File: config.mk
export PLATFORM = ihp-sg13g2
export DESIGN_NAME = id_unit
export DESIGN_NICKNAME = d
export VERILOG_FILES = /design/src/rtl/id_pkg.sv /design/src/rtl/onehot_dec.sv /design/src/rtl/id_unit.sv
export SDC_FILE = /design/constraint.sdc
export NUM_CORES = 1
export LEC_CHECK = 0
export ABC_AREA = 0
export BUFFER_PORTS_ARGS = -buffer_cell sg13g2_buf_2
export CORE_AREA = 35 35 98 101
export CTS_CLUSTER_SIZE = 8
export DETAILED_ROUTE_END_ITERATION = 7
export DIE_AREA = 0 0 133 136
export GPL_TIMING_DRIVEN = 0
export PLACE_DENSITY_LB_ADDON = 0.2
export SLEW_MARGIN = 10
export SYNTH_ARGS = -nofsm -noshare
export SYNTH_HDL_FRONTEND = slang
export SYNTH_SLANG_ARGS = --single-unit
File: constraint.sdc
create_clock -name clk -period 1.18 [get_ports clk]
set_input_delay 0.295 -clock clk [delete_from_list [all_inputs] [get_ports clk]]
set_output_delay 0.295 -clock clk [all_outputs]
set_load 0.005 [all_outputs]
File: src/rtl/id_pkg.sv
// rtl/id_pkg.sv - shared widths, opcode enumeration and instruction layout for the decoder and ALU
package id_pkg;

  localparam int INSTR_W = 6;
  localparam int OP_W    = 3;
  localparam int ADDR_W  = 2;
  localparam int NREG    = 4;

  typedef enum logic [OP_W-1:0] {
    OP_ADD = 3'b000,
    OP_SUB = 3'b001,
    OP_LD  = 3'b010,
    OP_ST  = 3'b011,
    OP_XOR = 3'b100,
    OP_NOT = 3'b101,
    OP_AND = 3'b110,
    OP_OR  = 3'b111
  } op_e;

  // Field order matches the bit layout of the instruction word, MSB first.
  typedef struct packed {
    logic              acc_en;
    op_e               op;
    logic [ADDR_W-1:0] addr;
  } instr_t;

  function automatic instr_t unpack_instr(input logic [INSTR_W-1:0] word);
    return instr_t'(word);
  endfunction

endpackage

File: src/rtl/onehot_dec.sv
// rtl/onehot_dec.sv - combinational 2-to-4 one-hot decoder
module onehot_dec
  import id_pkg::*;
(
  input  logic [ADDR_W-1:0] in_addr,
  output logic [NREG-1:0]   onehot
);

  always_comb begin
    onehot          = '0;
    onehot[in_addr] = 1'b1;
  end

endmodule

File: src/rtl/id_unit.sv
// rtl/id_unit.sv - instruction decode stage: registers opcode/address and
// issues single-cycle register-file and accumulator enables
module id_unit
  import id_pkg::*;
(
  input  logic               clk,
  input  logic               rst,
  input  logic               ID_CE,
  input  logic [INSTR_W-1:0] INSTR,
  output logic [OP_W-1:0]    OP_CODE,
  output logic [ADDR_W-1:0]  ADDR,
  output logic [NREG-1:0]    CE,
  output logic               ACC_CE
);

  instr_t            instr;
  logic [NREG-1:0]   addr_onehot;

  logic [OP_W-1:0]   op_code_q, op_code_d;
  logic [ADDR_W-1:0] addr_q,    addr_d;
  logic [NREG-1:0]   ce_q,      ce_d;
  logic              acc_ce_q,  acc_ce_d;

  assign instr = unpack_instr(INSTR);

  onehot_dec u_onehot_dec (
    .in_addr (instr.addr),
    .onehot  (addr_onehot)
  );

  // Opcode and address hold between accepts; enables pulse for one cycle only.
  always_comb begin
    op_code_d = op_code_q;
    addr_d    = addr_q;
    ce_d      = '0;
    acc_ce_d  = 1'b0;
    if (ID_CE) begin
      op_code_d = instr.op;
      addr_d    = instr.addr;
      acc_ce_d  = instr.acc_en;
      if (instr.op == OP_ST) begin
        ce_d = addr_onehot;
      end
    end
  end

  always_ff @(posedge clk) begin
    if (rst) begin
      op_code_q <= '0;
      addr_q    <= '0;
      ce_q      <= '0;
      acc_ce_q  <= 1'b0;
    end else begin
      op_code_q <= op_code_d;
      addr_q    <= addr_d;
      ce_q      <= ce_d;
      acc_ce_q  <= acc_ce_d;
    end
  end

  assign OP_CODE = op_code_q;
  assign ADDR    = addr_q;
  assign CE      = ce_q;
  assign ACC_CE  = acc_ce_q;

endmodule

==> impl_metrics.py, run 1 <==
metrics = {
    "hold_path": {
        "worstHoldStart": "INSTR[4]",
        "hold_path.class": "input pin to flop",
    },
    "setup_path": {
        "reg2reg_slack_ps": 730,
        "end_kind": "output pin",
        "worst_path_max_delay_cell": "dfrbpq_1",
        "crit_family": "flip-flops",
        "cp_max_fo": 2,
        "crit_chain": "buf_2",
        "cp.arrival_ps": 450,
        "cp_num_buf_inv": 1,
        "reg2reg_from": "ADDR[0]",
        "path_class": "flop to output pin",
        "crit_required_ps": 880,
        "worst_setup_path_start_kind": "flop",
        "timing.critical_path.from": "OP_CODE[1]",
        "critical_path.max_stage_delay_ps": 200,
    },
    "grt": {
        "track_usage_pct": 1.42,
        "antenna_found_initial": 0,
        "grt_pass1_wl_microns": 2520,
        "overflow": 0,
        "grt_max_degree": 9,
        "grt_pass1_vias": 350,
    },
    "clock_network": {
        "hold_buffers": 0,
        "clk_latency_ps": 160,
        "clock-sinks": 10,
        "cts_root_buf": "buf_2",
        "cts_tree": "done",
        "cts_buffers": 3,
        "cts_setup_buffers": 0,
        "cts.clk_slew.worst_paths_ps": 60,
        "cts.path.max_buffers": 2,
        "htreeDepth": 1,
        "ctsResizeCount": 0,
    },
    "timing": {
        "relSlewSlack_pct": 93.1,
        "tightestPinTransition_ps": 172,
        "finalSetupTns_ps": 0,
        "rsz0062_at_grt": "no",
        "finClkSkew_ps": 0,
        "min_period_ps": 743,
        "period_share_pct": 62.9,
        "drv_slew": 0,
        "max_freq_mhz": 1350,
        "setup_viol_count_final": 0,
        "hold_viol": 0,
        "drv_fanout": 0,
    },
    "yosys": {
        "synth_xor_area_share_pct": 0,
        "netlist-cell-type-count": 12,
        "syn_area_per_cell_sq_um": 20.0,
        "synth-compound-area-share_pct": 6.13,
        "ys_seq_area_share_pct": 66.2,
        "syn_area_sq_um": 740,
        "synth_mux_area_share_pct": 0,
        "synth-seq-cells": 10,
        "synth-simple-area-share_pct": 24.8,
        "synthCells": 37,
        "ys.warnings.count": 1,
        "synth_comb_area_leader": "simple AND/OR/NAND/NOR gates",
    },
    "route": {
        "drc": 0,
        "wl_metal2_microns": 948,
        "drt_wl_total_microns": 1780,
        "ant_nets": 0,
        "drtPass1Iterations": 2,
        "dr_wl_metal4_microns": 2,
        "viasPerCell": 4.66,
        "via_count": 317,
        "route.metal3.wl_microns": 827,
        "wl_per_cell_microns": 26.1,
        "drt_iter0_drc": 5,
    },
    "floorplan": {
        "ioPinCount": 19,
        "rows": 16,
        "tap-cell-count": 0,
        "die_w_microns": 133,
        "die_y_microns": 136,
        "start_util_pct": 19.5,
        "dieArea_sq_um": 18100,
        "core_region_area_sq_um": 3800,
    },
    "placed_design": {
        "io_buffers": 18,
        "place.gp.congestion": 0.501,
    },
    "pwr": {
        "leakage_uw": 0.176,
        "cellPowerDensity_nw_per_um2": 632,
        "vdd_drop_max_v": 0.00278,
    },
    "final_layout": {
        "nFillCells": 282,
        "drive_gt1_share_pct": 33.8,
        "antenna_cells": 0,
        "syn_to_final_growth_pct": 35.5,
        "final_util_pct": 26.4,
        "final_nets": 79,
    },
    "run": {
        "cap_violations": 0,
    },
    "status": {
        "status": "finished, final reports clean",
    },
}
Yosys cell counts, drive strengths merged:
| cell type | n | area share [%] |
|---|---|---|
| nand2b | 7 | 8.6 |
| tiehi | 1 | 0.98 |
| dfrbpq | 10 | 66 |
| nor3 | 2 | 2.5 |
| buf | 1 | 1.2 |
| nor4 | 2 | 4.4 |
| nand3b | 1 | 1.7 |
| and3 | 1 | 1.7 |
| a21oi | 5 | 6.1 |
| nand2 | 6 | 5.9 |
| inv | 1 | 0.74 |
final cells by class:
class	instances	area [sq um]	share of cell area [%]
Buffer	1	9.07	0.904
Clock buffer	3	27.2	2.71
Multi-Input combinational cell	24	229	22.8
Timing Repair Buffer	19	171	17.0
Inverter	1	5.44	0.542
Tie cell	10	72.6	7.23
Sequential cell	10	490	48.8
power by group:
group	total [uW]	switching, uW	internal [uW]
registers	471	2.74	468
clock network	118	67.7	50.6
logic	45.3	23.4	21.9
total	634	93.8	540
placed cells by master (no fill, tap or decap):
cell type and instances:
a21oi_1 5, and3_1 1, buf_1 1, buf_2 22
dfrbpq_1 10, inv_1 1, nand2_1 6, nand2b_1 7
nand3b_1 1, nor3_1 2, nor4_1 1, nor4_2 1
tiehi 10
state kept, by name (all words and copies together) (netlist names):
name	flops
CE	4
OP_CODE	3
ACC_CE	1
ADDR	2
per-layer routing:
layer	vias to the layer above	track usage (%)	share of wire [%]
Metal1	185	-	-
Metal2	130	3.14	53
Metal3	2	2.60	47
Metal4	0	0	0.11
Metal5	-	0	0
kinds of logic after synthesis:
kind of cell    after synthesis
simple gates                 19
flops                        10
compound gates                5
buf+inv                       2
other cells                   1
worst paths after layout:
path                      to  cells after the start
setup / recovery  OP_CODE[1]                      1
hold / removal         CE[0]                      2
setup reg to reg     ADDR[0]                      2
hold reg to reg   OP_CODE[0]                      2
stage by stage:
stage | instance area [sq um] | power [uW] | hold WS (ps) | worst slack, ps | instances
2_1_floorplan | 806 | 497 | 283 | 470 | 46
3_3_place_gp | 969 | 523 | 292 | 274 | 64
3_5_place_dp | 976 | 524 | 297 | 284 | 65
4_1_cts | 1000 | 643 | 287 | 424 | 68
5_1_grt | 1000 | 659 | 280 | 396 | 68
6_report | 1000 | 634 | 292 | 437 | 68
No activity file was read; power rests on OpenSTA's default activity.
==> run 2, diff against run 1 <==
--- a/config.mk
+++ b/config.mk
@@ -5,7 +5,7 @@
 export SDC_FILE = /design/constraint.sdc
 export NUM_CORES = 1
 export LEC_CHECK = 0
-export ABC_AREA = 0
+export ABC_AREA = 1
 export BUFFER_PORTS_ARGS = -buffer_cell sg13g2_buf_2
 export CORE_AREA = 35 35 98 101
 export CTS_CLUSTER_SIZE = 8
==> constraint.sdc (replaced) <==
create_clock -name clk -period 0.8 [get_ports clk]
set_input_delay 0.2 -clock clk [delete_from_list [all_inputs] [get_ports clk]]
set_output_delay 0.2 -clock clk [all_outputs]
set_load 0.005 [all_outputs]
==> run 2 against run 1 <==
Net effect: first-iteration DRC count is 20% lower; global-route usage decreased by 0.055 points; setup slack got worse by 270 ps; design area decreased by 3.3%; combinational power grew 30%; via count down 4.1%; sequential power up 48%; clock-buffer cell count is the same; utilization fell by 0.86 points; critical path depth is the same; critical path type unchanged; critical endpoint is now ADDR[0].
==> impl_metrics.py, run 2 <==
metrics = {
    "hold_path": {
        "hold_path.class": "input pin to flop",
        "hold_depth": 2,
    },
    "floorplan": {
        "tap-cell-count": 0,
        "die_w_microns": 133,
        "dieArea_sq_um": 18100,
        "rows": 16,
        "core_region_area_sq_um": 3800,
        "die_y_microns": 136,
        "ioPinCount": 19,
        "start_util_pct": 18.8,
    },
    "setup_path": {
        "worstRegToRegCells": 2,
        "crit_family": "flip-flops",
        "worst_path_max_delay_cell": "dfrbpq_1",
        "cp.arrival_ps": 430,
        "crit_required_ps": 600,
        "reg2reg_slack_ps": 370,
        "worst_setup_path_start_kind": "flop",
        "end_kind": "output pin",
        "cp_num_buf_inv": 1,
        "crit_chain": "buf_2",
        "cp_max_fo": 2,
        "path_class": "flop to output pin",
        "cp_num_cells": 1,
        "critical_path.max_stage_delay_ps": 200,
    },
    "timing": {
        "drv_fanout": 0,
        "drv_slew": 0,
        "max_freq_mhz": 1590,
        "finClkSkew_ps": 0,
        "setup_viol_count_final": 0,
        "finalSetupTns_ps": 0,
        "tightestPinTransition_ps": 208,
        "min_period_ps": 630,
        "rsz0062_at_grt": "no",
        "period_share_pct": 78.8,
        "hold_viol": 0,
        "relSlewSlack_pct": 91.7,
    },
    "yosys": {
        "syn_area_sq_um": 715,
        "ys.warnings.count": 1,
        "ys_seq_area_share_pct": 68.5,
        "synth-compound-area-share_pct": 5.08,
        "ys_top_cells_by_count": "nand2_1 (12), dfrbpq_1 (10), inv_1 (4), nor3_1 (4), o21ai_1 (4)",
        "synth_ff_type": "dfrbpq_1",
        "synth_top_area_share_pct": 68.5,
        "synth.top_cells.by_area": "dfrbpq_1 (69%), nand2_1 (12%), nor3_1 (5.1%)",
        "synth_xor_area_share_pct": 0,
        "yosysTopAreaCell": "dfrbpq_1",
        "synth-simple-area-share_pct": 20.8,
        "netlist-cell-type-count": 10,
        "syn_area_per_cell_sq_um": 18.3,
        "synth-seq-cells": 10,
        "synth_comb_area_leader": "simple AND/OR/NAND/NOR gates",
        "synth_mux_area_share_pct": 0,
        "synth_most_common_cell": "nand2_1",
        "synthCells": 39,
    },
    "clock_network": {
        "cts_tree": "done",
        "cts_buffers": 3,
        "htreeDepth": 1,
        "hold_buffers": 0,
        "ctsResizeCount": 0,
        "cts_root_buf": "buf_2",
        "cts.path.max_buffers": 2,
        "cts_setup_buffers": 0,
        "clock-sinks": 10,
        "clk_latency_ps": 150,
        "cts.clk_slew.worst_paths_ps": 50,
    },
    "pwr": {
        "vdd_drop_max_v": 0.00301,
        "leakage_uw": 0.177,
        "cellPowerDensity_nw_per_um2": 951,
        "finalPower_uw": 923,
    },
    "route": {
        "wl_per_cell_microns": 24.5,
        "drtPass1Iterations": 2,
        "ant_nets": 0,
        "drc": 0,
        "viasPerCell": 4.41,
        "drt_wl_total_microns": 1690,
        "drt_iter0_drc": 4,
        "via_count": 304,
    },
    "final_layout": {
        "layout_commonest_cell": "buf_2",
        "fin_cells": 69,
        "antenna_cells": 0,
        "final_util_pct": 25.5,
        "drive_gt1_share_pct": 31.9,
        "syn_to_final_growth_pct": 35.8,
        "largest_reg_flops": 4,
        "final_cell_mix": "buf_2 (21), nand2_1 (12), dfrbpq_1 (10), tiehi (10)",
        "final_nets": 80,
    },
    "grt": {
        "overflow": 0,
        "grt_pass1_wl_microns": 2420,
        "grt_pass1_vias": 341,
        "grt_max_degree": 6,
        "antenna_found_initial": 0,
        "track_usage_pct": 1.37,
    },
    "placed_design": {
        "place.gp.congestion": 0.484,
        "hpwl_microns": 1470,
        "post-place-cells": 66,
        "io_buffers": 18,
    },
    "status": {
        "status": "finished, final reports clean",
    },
    "run": {
        "cap_violations": 0,
    },
}
-- run 2: changes by cell type in the layout (fill, tap and decap cells not counted), moves of 2 or more --
cell / before / now
nand2b_1: 7 / 0
nand2_1: 6 / 12
a21oi_1: 5 / 0
o21ai_1: 0 / 4
inv_1: 1 / 4
nor3_1: 2 / 4
-- run 2: cell type report --
| class | count | area [sq um] |
|---|---|---|
| Inverter | 5 | 32.7 |
| Clock buffer | 3 | 27.2 |
| Fill cell | 280 | 2830 |
| Timing Repair Buffer | 18 | 163 |
| Tie cell | 10 | 72.6 |
| Multi-Input combinational cell | 23 | 185 |
| Sequential cell | 10 | 490 |
-- run 2: cells by family (layout without fill, tap and decap cells) --
kind of cell	count (synthesis)	count (layout)
AOI/OAI and AO/OA	4	4
buffers and inverters	5	26
DFF	10	10
and+or+nand+nor	19	19
other	1	10
-- run 2: metal layers --
| metal | GRT usage [%] | up-vias | routed length (microns) |
|---|---|---|---|
| Metal5 | 0 | - | 0 |
| Metal3 | 2.46 | 2 | 851 |
| Metal2 | 3.07 | 122 | 830 |
| Metal1 | - | 180 | - |
| Metal4 | 0 | 0 | 10 |
-- run 2: power breakdown --
part | internal, uW | switching [uW]
Sequential | 692 | 4.28
Clock | 74.4 | 93.0
Combinational | 26.0 | 33.1
Total | 792 | 130
-- run 2: worst paths after layout --
| kind | end | from |
|---|---|---|
| worst min-delay path | ACC_CE | INSTR[5] |
| worst max register to register | ADDR[1] | ADDR[1] |
| worst min register to register | OP_CODE[2] | OP_CODE[2] |
| worst max-delay path | ADDR[0] | ADDR[0] |
-- run 2: stage by stage --
step | hold WS (ps) | setup WS (ps) | cell area (sq um)
2_1_floorplan | 274 | 236 | 780
3_3_place_gp | 279 | 58.1 | 943
3_5_place_dp | 284 | 47.2 | 943
4_1_cts | 180 | 145 | 971
5_1_grt | 171 | 108 | 971
6_report | 191 | 170 | 971
